===== config.mk =====
export PLATFORM = ihp-sg13g2
export DESIGN_NAME = xif_commit_queue_flat
export DESIGN_NICKNAME = d
export VERILOG_FILES = /design/src/rtl/xif_commit_queue_pkg.sv /design/src/rtl/xif_commit_queue_if.sv /design/src/rtl/xif_commit_queue.sv /design/src/flat_wrapper.sv
export SDC_FILE = /design/constraint.sdc
export NUM_CORES = 1
export LEC_CHECK = 0
export ABC_AREA = 0
export BUFFER_PORTS_ARGS = -buffer_cell sg13g2_buf_4
export CAP_MARGIN = 40
export CORE_UTILIZATION = 58
export DETAILED_ROUTE_END_ITERATION = 7
export HOLD_SLACK_MARGIN = 0.15
export PLACE_DENSITY = 0.9
export SLEW_MARGIN = 20
export SYNTH_ARGS = -nofsm -noshare
export SYNTH_HDL_FRONTEND = slang
export SYNTH_SLANG_ARGS = --single-unit

===== constraint.sdc =====
create_clock -name clk_i -period 2 [get_ports clk_i]
set_clock_uncertainty 0.1 [all_clocks]
set_input_delay 0.3 -clock clk_i [delete_from_list [all_inputs] [get_ports clk_i]]
set_output_delay 0.3 -clock clk_i [all_outputs]
set_load 0.005 [all_outputs]

===== src/rtl/xif_commit_queue_pkg.sv =====
// Shared CORE-V-XIF types used by the offload commit queue and the result-path
// tracker: issue/commit payloads, the decoder verdict and per-slot bookkeeping.
package xif_commit_queue_pkg;

    localparam int X_ID_WIDTH  = 4;
    localparam int X_NUM_RS    = 2;
    localparam int X_RFR_WIDTH = 32;

    typedef struct packed {
        logic [31:0]                           instr;
        logic [1:0]                            mode;
        logic [X_ID_WIDTH-1:0]                 id;
        logic [X_NUM_RS-1:0][X_RFR_WIDTH-1:0]  rs;
        logic [X_NUM_RS-1:0]                   rs_valid;
    } x_issue_req_t;

    typedef struct packed {
        logic accept;
        logic writeback;
        logic dualwrite;
        logic dualread;
        logic loadstore;
        logic exc;
    } x_issue_resp_t;

    typedef struct packed {
        logic [X_ID_WIDTH-1:0] id;
        logic                  commit_kill;
    } x_commit_t;

    typedef enum logic [1:0] {
        SLOT_FREE      = 2'd0,
        SLOT_WAIT      = 2'd1,
        SLOT_COMMITTED = 2'd2,
        SLOT_KILLED    = 2'd3
    } xif_slot_state_e;

    typedef struct packed {
        xif_slot_state_e state;
        x_issue_req_t    payload;
    } xif_slot_t;

    // State a slot takes once the core has resolved it.
    function automatic xif_slot_state_e resolve_state(input logic kill);
        return kill ? SLOT_KILLED : SLOT_COMMITTED;
    endfunction

endpackage


===== src/rtl/xif_commit_queue_if.sv =====
// Bundle of the issue, commit and dispatch channels around the commit queue.
// master = core / execution-unit side, slave = the queue itself.
interface xif_commit_queue_if #(
    parameter int Depth = 4
);
    import xif_commit_queue_pkg::*;

    localparam int OccW = $clog2(Depth + 1);

    logic          issue_valid_i;
    logic          issue_ready_o;
    x_issue_req_t  issue_req_i;
    x_issue_resp_t dec_resp_i;
    x_issue_resp_t issue_resp_o;
    logic          commit_valid_i;
    x_commit_t     commit_i;
    logic          disp_valid_o;
    logic          disp_ready_i;
    x_issue_req_t  disp_req_o;
    logic [OccW-1:0] occupancy_o;
    logic          commit_miss_o;

    modport master (
        output issue_valid_i, issue_req_i, dec_resp_i, commit_valid_i, commit_i, disp_ready_i,
        input  issue_ready_o, issue_resp_o, disp_valid_o, disp_req_o, occupancy_o, commit_miss_o
    );

    modport slave (
        input  issue_valid_i, issue_req_i, dec_resp_i, commit_valid_i, commit_i, disp_ready_i,
        output issue_ready_o, issue_resp_o, disp_valid_o, disp_req_o, occupancy_o, commit_miss_o
    );

endinterface


===== src/rtl/xif_commit_queue.sv =====
// In-order holding queue for offloaded instructions: entries wait for the core's
// commit/kill verdict and leave strictly in issue order; killed entries are
// dropped at the head without ever reaching the execution unit.
module xif_commit_queue
    import xif_commit_queue_pkg::*;
#(
    parameter int Depth   = 4,
    parameter int IdWidth = X_ID_WIDTH
) (
    input  logic              clk_i,
    input  logic              rst_i,
    xif_commit_queue_if.slave bus
);

    localparam int PtrW = $clog2(Depth);

    // Pointers carry one extra wrap bit so full and empty are distinguishable.
    logic [PtrW:0]   wr_ptr_q, rd_ptr_q;
    logic [PtrW-1:0] wr_idx, rd_idx;

    xif_slot_state_e state_q   [Depth];
    x_issue_req_t    payload_q [Depth];

    logic             full;
    logic             issue_ready;
    logic             enq;
    logic [IdWidth-1:0] commit_id;
    logic [Depth-1:0] match_vec;
    logic             enq_match;
    logic             miss_d;
    logic             miss_q;
    xif_slot_t        head_slot;
    logic             disp_valid;
    logic             pop;
    logic [PtrW:0]    occ;

    assign wr_idx      = wr_ptr_q[PtrW-1:0];
    assign rd_idx      = rd_ptr_q[PtrW-1:0];
    assign full        = (wr_ptr_q[PtrW] != rd_ptr_q[PtrW]) && (wr_idx == rd_idx);
    assign occ         = wr_ptr_q - rd_ptr_q;
    assign issue_ready = !full;

    // A rejected request still completes its handshake but takes no slot.
    assign enq       = bus.issue_valid_i && issue_ready && bus.dec_resp_i.accept;
    assign commit_id = bus.commit_i.id;

    // CAM-style search: only slots still waiting for a verdict can be resolved.
    always_comb begin
        match_vec = '0;
        for (int i = 0; i < Depth; i++) begin
            match_vec[i] = bus.commit_valid_i && (state_q[i] == SLOT_WAIT) &&
                           (payload_q[i].id == commit_id);
        end
    end

    // A commit may target the instruction being issued in the same cycle.
    assign enq_match = bus.commit_valid_i && enq && (bus.issue_req_i.id == commit_id);
    assign miss_d    = bus.commit_valid_i && (match_vec == '0) && !enq_match;

    assign head_slot  = '{state: state_q[rd_idx], payload: payload_q[rd_idx]};
    assign disp_valid = (head_slot.state == SLOT_COMMITTED);
    // Killed heads retire silently; committed heads retire on the dispatch handshake.
    assign pop        = (disp_valid && bus.disp_ready_i) || (head_slot.state == SLOT_KILLED);

    // Decoder verdict passes through, but accept is withheld while the queue is full.
    always_comb begin
        bus.issue_resp_o        = bus.dec_resp_i;
        bus.issue_resp_o.accept = bus.dec_resp_i.accept && issue_ready;
    end

    assign bus.issue_ready_o = issue_ready;
    assign bus.disp_valid_o  = disp_valid;
    assign bus.disp_req_o    = disp_valid ? head_slot.payload : '0;
    assign bus.occupancy_o   = occ;
    assign bus.commit_miss_o = miss_q;

    // Slot states, pointers and the miss pulse: enqueue, resolve and retire.
    always_ff @(posedge clk_i or posedge rst_i) begin
        if (rst_i) begin
            wr_ptr_q <= '0;
            rd_ptr_q <= '0;
            miss_q   <= 1'b0;
            for (int i = 0; i < Depth; i++) begin
                state_q[i] <= SLOT_FREE;
            end
        end else begin
            miss_q <= miss_d;
            if (enq) begin
                wr_ptr_q <= wr_ptr_q + 1'b1;
            end
            if (pop) begin
                rd_ptr_q <= rd_ptr_q + 1'b1;
            end
            for (int i = 0; i < Depth; i++) begin
                if (enq && (PtrW'(i) == wr_idx)) begin
                    state_q[i] <= enq_match ? resolve_state(bus.commit_i.commit_kill) : SLOT_WAIT;
                end else if (pop && (PtrW'(i) == rd_idx)) begin
                    state_q[i] <= SLOT_FREE;
                end else if (match_vec[i]) begin
                    state_q[i] <= resolve_state(bus.commit_i.commit_kill);
                end
            end
        end
    end

    // Payload storage needs no reset: it is only visible behind a non-FREE state.
    always_ff @(posedge clk_i) begin
        if (enq) begin
            payload_q[wr_idx] <= bus.issue_req_i;
        end
    end

`ifndef SYNTHESIS
    logic         hold_q;
    x_issue_req_t req_prev_q;
    logic         dup_live;

    // Two occupied slots sharing an id would make the commit search ambiguous.
    always_comb begin
        dup_live = 1'b0;
        for (int i = 0; i < Depth; i++) begin
            for (int j = i + 1; j < Depth; j++) begin
                if ((state_q[i] != SLOT_FREE) && (state_q[j] != SLOT_FREE) &&
                    (payload_q[i].id == payload_q[j].id)) begin
                    dup_live = 1'b1;
                end
            end
        end
    end

    // Remember whether a dispatch was left pending at the last edge.
    always_ff @(posedge clk_i or posedge rst_i) begin
        if (rst_i) begin
            hold_q <= 1'b0;
        end else begin
            hold_q <= disp_valid && !bus.disp_ready_i;
        end
    end

    // Snapshot of the dispatched payload for the stability check.
    always_ff @(posedge clk_i) begin
        req_prev_q <= bus.disp_req_o;
    end

    // Mid-cycle invariant checks, away from the state update edge.
    always @(negedge clk_i) begin
        if (!rst_i) begin
            assert (!dup_live);
            assert (occ <= (PtrW + 1)'(Depth));
            if (hold_q) begin
                assert (disp_valid && (bus.disp_req_o == req_prev_q));
            end
        end
    end
`endif

endmodule


===== src/flat_wrapper.sv =====
// flat-port wrapper written by rule: the top's interface ports become plain ports
module xif_commit_queue_flat import xif_commit_queue_pkg::*;
#(
    parameter int Depth   = 4,
    parameter int IdWidth = X_ID_WIDTH
)
  (clk_i, rst_i, bus_issue_valid_i, bus_issue_req_i, bus_dec_resp_i, bus_commit_valid_i, bus_commit_i, bus_disp_ready_i, bus_issue_ready_o, bus_issue_resp_o, bus_disp_valid_o, bus_disp_req_o, bus_occupancy_o, bus_commit_miss_o);
  xif_commit_queue_if #(.Depth(Depth)) bus_i ();
  input  logic clk_i;
  input  logic rst_i;
  input wire logic [$bits(bus_i.issue_valid_i)-1:0] bus_issue_valid_i;
  input wire logic [$bits(bus_i.issue_req_i)-1:0] bus_issue_req_i;
  input wire logic [$bits(bus_i.dec_resp_i)-1:0] bus_dec_resp_i;
  input wire logic [$bits(bus_i.commit_valid_i)-1:0] bus_commit_valid_i;
  input wire logic [$bits(bus_i.commit_i)-1:0] bus_commit_i;
  input wire logic [$bits(bus_i.disp_ready_i)-1:0] bus_disp_ready_i;
  output wire logic [$bits(bus_i.issue_ready_o)-1:0] bus_issue_ready_o;
  output wire logic [$bits(bus_i.issue_resp_o)-1:0] bus_issue_resp_o;
  output wire logic [$bits(bus_i.disp_valid_o)-1:0] bus_disp_valid_o;
  output wire logic [$bits(bus_i.disp_req_o)-1:0] bus_disp_req_o;
  output wire logic [$bits(bus_i.occupancy_o)-1:0] bus_occupancy_o;
  output wire logic [$bits(bus_i.commit_miss_o)-1:0] bus_commit_miss_o;
  assign bus_i.issue_valid_i = bus_issue_valid_i;
  assign bus_i.issue_req_i = bus_issue_req_i;
  assign bus_i.dec_resp_i = bus_dec_resp_i;
  assign bus_i.commit_valid_i = bus_commit_valid_i;
  assign bus_i.commit_i = bus_commit_i;
  assign bus_i.disp_ready_i = bus_disp_ready_i;
  assign bus_issue_ready_o = bus_i.issue_ready_o;
  assign bus_issue_resp_o = bus_i.issue_resp_o;
  assign bus_disp_valid_o = bus_i.disp_valid_o;
  assign bus_disp_req_o = bus_i.disp_req_o;
  assign bus_occupancy_o = bus_i.occupancy_o;
  assign bus_commit_miss_o = bus_i.commit_miss_o;
  xif_commit_queue #(.Depth(Depth), .IdWidth(IdWidth)) u_core (.clk_i(clk_i), .rst_i(rst_i), .bus(bus_i));
endmodule

==> results.sh, run 1 <==
export IMPL_status="complete, no violations"
export IMPL_io_pins=236
export IMPL_setup_slack_ns=0.124
export IMPL_clk_pin_slew_ns=0.03
export IMPL_synth_cells=1284
export IMPL_design_core_area_sq_um=62500
export IMPL_synth_area_per_cell_sq_um=28.5
export IMPL_min_period_ns=1.88
export IMPL_dp_slack_ns=0.202
export IMPL_grt_pass1_wl_mm=105
export IMPL_synth_area_leaders="dfrbpq_1 (58%), mux2_1 (21%), mux4_1 (11%)"
export IMPL_leakagePower_nw=1430
export IMPL_ys_seq_area_share_pct=57.8
export IMPL_tightest_slew_ns=0.407
export IMPL_cpPeakStageDelay_ns=0.26
export IMPL_power_mw=35.4
export IMPL_p_per_area_nw_per_um2=752
export IMPL_drc=0
export IMPL_wl_per_cell_microns=32.4
export IMPL_synth_ff_type="dfrbpq_1"
export IMPL_internal_power_mw=27.9
export IMPL_synth_area_sq_um=36600
export IMPL_antenna_found_initial=0
export IMPL_num_tap_cells=0
export IMPL_gr_total_overflow=0
export IMPL_holdPathStages=1
export IMPL_crit_path_max_fanout=8
export IMPL_p_sw_share_pct=21.1
export IMPL_wl_mm=69.0
export IMPL_p_comb_share_pct=26.6
export IMPL_power_frac_seq_pct=54.2
export IMPL_path_class="reg2out"
export IMPL_cts_buffers_inserted=63
export IMPL_port_buffers=225
export IMPL_max_cap_violations=0
export IMPL_viasPerCell=5.85
export IMPL_synthDistinctLibCells=30
export IMPL_fp_dieW_microns=286
export IMPL_worstHoldStart="u_core.wr_ptr_q[2]$_DFFE_PP0P_"
export IMPL_fin_setup_tns_ns=0
export IMPL_grtUsageTotal_pct=10.9
export IMPL_relSlewSlack_pct=83.8
export IMPL_crit_path_cell_trace="buf_4, buf_2, buf_2, mux4_1, and2_1, buf_4"
export IMPL_holdWs_ns=0.187
export IMPL_hold_end="u_core.wr_ptr_q[2]$_DFFE_PP0P_"
export IMPL_rsz0062_at_grt="false"
export IMPL_cts_max_level=3
export IMPL_start_util_pct=58.5
export IMPL_clock_sinks=431
export IMPL_final_seq_area_sq_um=21100
export IMPL_yosysMostFrequentCell="dfrbpq_1"
export IMPL_yosysWarnings=1
export IMPL_area_growth_pct=28.7
export IMPL_drtPass1Iterations=4
export IMPL_setup_viol=0
export IMPL_clkLatencyLatePin_ns=0.33
export IMPL_grt_pass1_vias=14000
export IMPL_ctsLongestPathBuffers=3
export IMPL_diodes=0
export IMPL_power_share_clock_pct=19.2
export IMPL_die_area_sq_um=81800
export IMPL_cp_slowest_cell="mux4_1"
export IMPL_p_switching_mw=7.46
export IMPL_synthTopCellsByCount="dfrbpq_1 (431), mux2_1 (423), and2_1 (106), mux4_1 (105), buf_1 (37)"
export IMPL_route_vias_total=12500
export IMPL_drive_gt1_share_pct=17.4
export IMPL_drtIter0Drc=619
export IMPL_r2r_setup_slack_ns=0.22
export IMPL_ys_ff_latch=431
export IMPL_hp_class="reg2reg"
export IMPL_grt_max_degree=9
export IMPL_period_share_pct=93.8
export IMPL_drv_fanout=0
export IMPL_n_fill_cell=2171
export IMPL_cp_arrival_ns=1.48
export IMPL_rr_worst_depth=7
export IMPL_synth_top_cell_by_area="dfrbpq_1"
export IMPL_cts_root_buffer="buf_8"
export IMPL_hpwlAfterDp_mm=49.6
export IMPL_worst_setup_path_start_kind="register"
export IMPL_final_max_slew_violation_count=0
export IMPL_end_kind="primary output"
export IMPL_timing_final_hold_violations=0
export IMPL_die_h_microns=286
export IMPL_r2r_end="u_core.payload_q[1][12]$_DFFE_PP_"
export IMPL_nets=2249
export IMPL_max_freq_mhz=533
export IMPL_fp_row_count=66
export IMPL_globalplace_congestion=0.526
export IMPL_irDropWorstVdd_v=0.00914
export IMPL_required_ns=1.60
export IMPL_worstReg2RegStart="u_core.wr_ptr_q[1]$_DFFE_PP0P_"
export IMPL_cts_tree="built"
export IMPL_yosys_area_top_type_share_pct=57.8
export IMPL_multiInputGateArea_sq_um=13700
export IMPL_ant_nets=0
export IMPL_utilization_pct=75.3
[metrics by stage]
stage                     area [sq um]  std cells
after floorplan                  39600       1699
after global placement           42400       1957
after global routing             47100       2130
after CTS                        46900       2130
final                            47100       2130
after detailed placement         42400       1957
[metal layers]
layer / global-route usage, % / up-vias / routed length [microns]
Metal2: 27.9 / 5912 / 39000
Metal4: 0.0630 / 2 / 798
Metal5: 0 / - / 7
Metal1: - / 6411 / -
Metal3: 16.8 / 143 / 29200
[how the worst max path moves through the flow]
| stage | startpoint | to | slack, ns |
|---|---|---|---|
| floorplan | u_core.rd_ptr_q[1]$_DFFE_PP0P_ | bus_disp_req_o[11] | 0.62 |
| global route | u_core.rd_ptr_q[1]$_DFFE_PP0P_ | bus_disp_req_o[50] | 0.004 |
| CTS | u_core.rd_ptr_q[1]$_DFFE_PP0P_ | bus_disp_req_o[14] | 0.001 |
| global placement | u_core.rd_ptr_q[0]$_DFFE_PP0P_ | bus_disp_req_o[83] | 0.27 |
| finish | u_core.rd_ptr_q[0]$_DFFE_PP0P_ | bus_disp_req_o[57] | 0.12 |
| detailed placement | u_core.rd_ptr_q[0]$_DFFE_PP0P_ | bus_disp_req_o[81] | 0.20 |
[layout by cell type, fill, tap and decap left out, types with 3 or more instances in the layout]
| master | n |
|---|---|
| nor3_1 | 5 |
| mux4_1 | 105 |
| xor2_1 | 9 |
| and2_1 | 106 |
| inv_1 | 6 |
| o21ai_1 | 10 |
| mux2_1 | 423 |
| nand2b_1 | 3 |
| a22oi_1 | 3 |
| dlygate4sd3_1 | 107 |
| buf_2 | 46 |
| nor2b_1 | 9 |
| nand3_1 | 9 |
| nand2_1 | 11 |
| buf_4 | 244 |
| dfrbpq_1 | 427 |
| buf_8 | 16 |
| xnor2_1 | 19 |
| buf_16 | 56 |
| a21oi_1 | 5 |
| nor2_1 | 9 |
| tiehi | 416 |
| buf_1 | 69 |
| dfrbpq_2 | 4 |
[final cells by class]
cell class / count / area share, %
Clock inverter: 1 / 0.0116
Clock buffer: 65 / 5.85
Multi-Input combinational cell: 737 / 29.2
Inverter: 7 / 0.120
Timing Repair Buffer: 473 / 13.5
Tie cell: 416 / 6.42
Sequential cell: 431 / 44.9
[flip-flops by register name (all words and copies together) (netlist names)]
signal                    flops
u_core.bus.commit_miss_o      1
u_core.payload_q            416
u_core.rd_ptr_q               3
u_core.state_q                8
u_core.wr_ptr_q               3
[cell families (layout without fill, tap and decap cells)]
logic type	after synthesis	count (layout)	share of synthesized area [%]
XOR/XNOR	28	28	1.11
buffers and inverters	115	546	4.66
multiplexers	528	528	31.9
AO/OA/AOI/OAI	20	20	0.531
other	1	416	0.0199
flip-flops	431	431	57.8
AND/OR/NAND/NOR	161	161	3.99
[power groups by stage]
stage / clock network, mW / registers, mW / logic, mW
after floorplan: 0 / 18.5 / 7.21
after global placement: 0 / 19.0 / 8.80
after detailed placement: 0 / 19.2 / 9.00
after CTS: 6.79 / 19.2 / 9.27
after global routing: 7.10 / 19.5 / 10.1
final: 6.79 / 19.2 / 9.42
[what timing repair did]
item | 4_1_cts | 5_1_grt
resized for setup | 18 | 31
endpoints found under the setup margin | 83 | 68
setup buffers | 0 | 0
hold buffers | 107 | 0
hold endpoints to repair | 422 | 0
pin swaps | 0 | 0
[critical path, delay by kind of cell, from the launching register on]
family	cells	cell delay, ns
multiplexers	1	0.26
AND/OR/NAND/NOR	1	0.09
flip-flops	1	0.24
buffers and inverters	4	0.54
(Power assumes the default switching activity.)
==> inputs of run 2 (changes only) <==
--- a/config.mk
+++ b/config.mk
@@ -8,10 +8,11 @@
 export ABC_AREA = 0
 export BUFFER_PORTS_ARGS = -buffer_cell sg13g2_buf_4
 export CAP_MARGIN = 40
-export CORE_UTILIZATION = 58
+export CORE_UTILIZATION = 59
+export CTS_BUF_LIST = sg13g2_buf_8
 export DETAILED_ROUTE_END_ITERATION = 7
 export HOLD_SLACK_MARGIN = 0.15
-export PLACE_DENSITY = 0.9
+export PLACE_DENSITY = 0.91
 export SLEW_MARGIN = 20
 export SYNTH_ARGS = -nofsm -noshare
 export SYNTH_HDL_FRONTEND = slang
==> results.sh, run 2 (synthesized netlist as in run 1, its figures left out) <==
export IMPL_status="complete, no violations"
export IMPL_irDropWorstVdd_v=0.0128
export IMPL_route_vias_total=12300
export IMPL_tightest_slew_ns=0.366
export IMPL_leakagePower_nw=1370
export IMPL_final_common_cell="dfrbpq_1"
export IMPL_port_buffers=225
export IMPL_timing_final_hold_violations=0
export IMPL_gr_total_overflow=0
export IMPL_largest_reg_flops=416
export IMPL_io_pins=236
export IMPL_drc=0
export IMPL_wl_mm=67.3
export IMPL_diodes=0
export IMPL_final_max_slew_violation_count=0
export IMPL_max_freq_mhz=527
export IMPL_drv_fanout=0
export IMPL_wl_metal2_mm=38.4
export IMPL_max_cap_violations=0
export IMPL_start_util_pct=59.8
export IMPL_relSlewSlack_pct=85.4
export IMPL_fp_row_count=65
export IMPL_die_area_sq_um=80600
export IMPL_ctsLongestPathBuffers=3
export IMPL_grt_max_degree=9
export IMPL_rsz0062_at_grt="false"
export IMPL_die_h_microns=284
export IMPL_utilization_pct=75.1
export IMPL_cts_root_buffer="buf_8"
export IMPL_grtUsageTotal_pct=10.8
export IMPL_hpwlAfterDp_mm=48.8
export IMPL_nets=2256
export IMPL_cts_tree="built"
export IMPL_num_tap_cells=0
export IMPL_clk_pin_slew_ns=0.03
export IMPL_largestRegisters="u_core.payload_q (416), u_core.state_q (8)"
export IMPL_metal4_length_microns=832
export IMPL_min_period_ns=1.90
export IMPL_layout_common_cells="dfrbpq_1 (430), mux2_1 (423), tiehi (416)"
export IMPL_drive_gt1_share_pct=17.4
export IMPL_viasPerCell=5.76
export IMPL_fin_setup_tns_ns=0
export IMPL_end_kind="primary output"
export IMPL_ant_nets=0
export IMPL_grt_pass1_vias=13800
export IMPL_clock_sinks=431
export IMPL_cp_arrival_ns=1.50
export IMPL_setup_viol=0
export IMPL_globalplace_congestion=0.528
export IMPL_drtPass1Iterations=5
export IMPL_fp_dieW_microns=284
export IMPL_grt_pass1_wl_mm=103
export IMPL_dr_wl_metal3_mm=28.0
export IMPL_p_per_area_nw_per_um2=717
export IMPL_area_growth_pct=25.4
export IMPL_drtIter0Drc=504
export IMPL_largest_register="u_core.payload_q"
export IMPL_cts_max_level=3
export IMPL_design_core_area_sq_um=61100
export IMPL_r2r_setup_slack_ns=0.22
export IMPL_cts_buffers_inserted=63
export IMPL_period_share_pct=94.9
export IMPL_hp_class="reg2reg"
export IMPL_worst_setup_path_start_kind="register"
export IMPL_antenna_found_initial=0
export IMPL_post_cts_setup_buffer_count=0
export IMPL_required_ns=1.60
export IMPL_path_class="reg2out"
export IMPL_crit_path_max_fanout=6
export IMPL_wl_per_cell_microns=31.5
export IMPL_clkLatencyLatePin_ns=0.29
==> run 2: changes by cell type in the layout (fill, tap and decap cells not counted) <==
cell / change
buf_1: +3
buf_16: -56
buf_2: +8
buf_4: -2
buf_8: +54
dfrbpq_1: +3
dfrbpq_2: -3
inv_2: +1
inv_4: -1
nor2b_1: -1
nor2b_2: +1
==> run 2: worst max-delay path, stage by stage, from the launching register on <==
cell	delay [ns]
dfrbpq_1	0.24
buf_1	0.16
buf_2	0.17
buf_2	0.19
mux4_1	0.29
and2_1	0.09
buf_4	0.07
==> run 2: path summary, 6_finish.rpt <==
check / from / end / cells after the start
max: u_core.rd_ptr_q[1]$_DFFE_PP0P_ / bus_disp_req_o[100] / 6
min in group asynchronous: rst_i / u_core.rd_ptr_q[0]$_DFFE_PP0P_ / 2
max in group asynchronous: rst_i / u_core.state_q[6]$_DFFE_PP0P_ / 3
max reg2reg: u_core.wr_ptr_q[1]$_DFFE_PP0P_ / u_core.payload_q[3][19]$_DFFE_PP_ / 7
min: u_core.wr_ptr_q[2]$_DFFE_PP0P_ / u_core.wr_ptr_q[2]$_DFFE_PP0P_ / 1
min reg2reg: u_core.wr_ptr_q[2]$_DFFE_PP0P_ / u_core.wr_ptr_q[2]$_DFFE_PP0P_ / 1
==> run 2: timing repair <==
item,CTS,global route
hold buffers,107,0
gates cloned,0,0
resized for setup,19,25
hold endpoints to repair,422,0
endpoints found under the setup margin,81,68
==> run 2: where the power goes <==
group	internal, mW	total, mW	switching, mW
combinational	6.04	9.30	3.26
sequential	17.5	19.1	1.64
clock	2.39	4.46	2.07
==> run 2: per-stage QoR <==
stage / cell area, sq um / power, mW / hold slack [ns] / instances / worst slack [ns]
2_1_floorplan: 39600 / 25.7 / 0.164 / 1699 / 0.621
3_3_place_gp: 42400 / 27.7 / 0.177 / 1964 / 0.234
3_5_place_dp: 42400 / 28.1 / 0.188 / 1964 / 0.189
4_1_cts: 45800 / 32.8 / 0.202 / 2137 / 0.00752
5_1_grt: 45900 / 34.2 / 0.217 / 2137 / 0.00240
6_report: 45900 / 32.9 / 0.196 / 2137 / 0.102
==> run 2: area by class of cell <==
class,count,area [sq um]
sequential,431,21100
fill,2216,15200
multi-input combinational,737,13700
timing repair buffer,480,6390
tie,416,3020
clock buffer,65,1530
inverter,7,52.6
clock inverter,1,5.44
==> run 2: per-layer routing <==
metal	global-route usage [%]	part of all wire [%]	vias up
Metal1	-	-	6421
Metal5	0	0.016	-
Metal2	27.7	57	5753
Metal3	16.4	42	137
Metal4	0	1.2	2
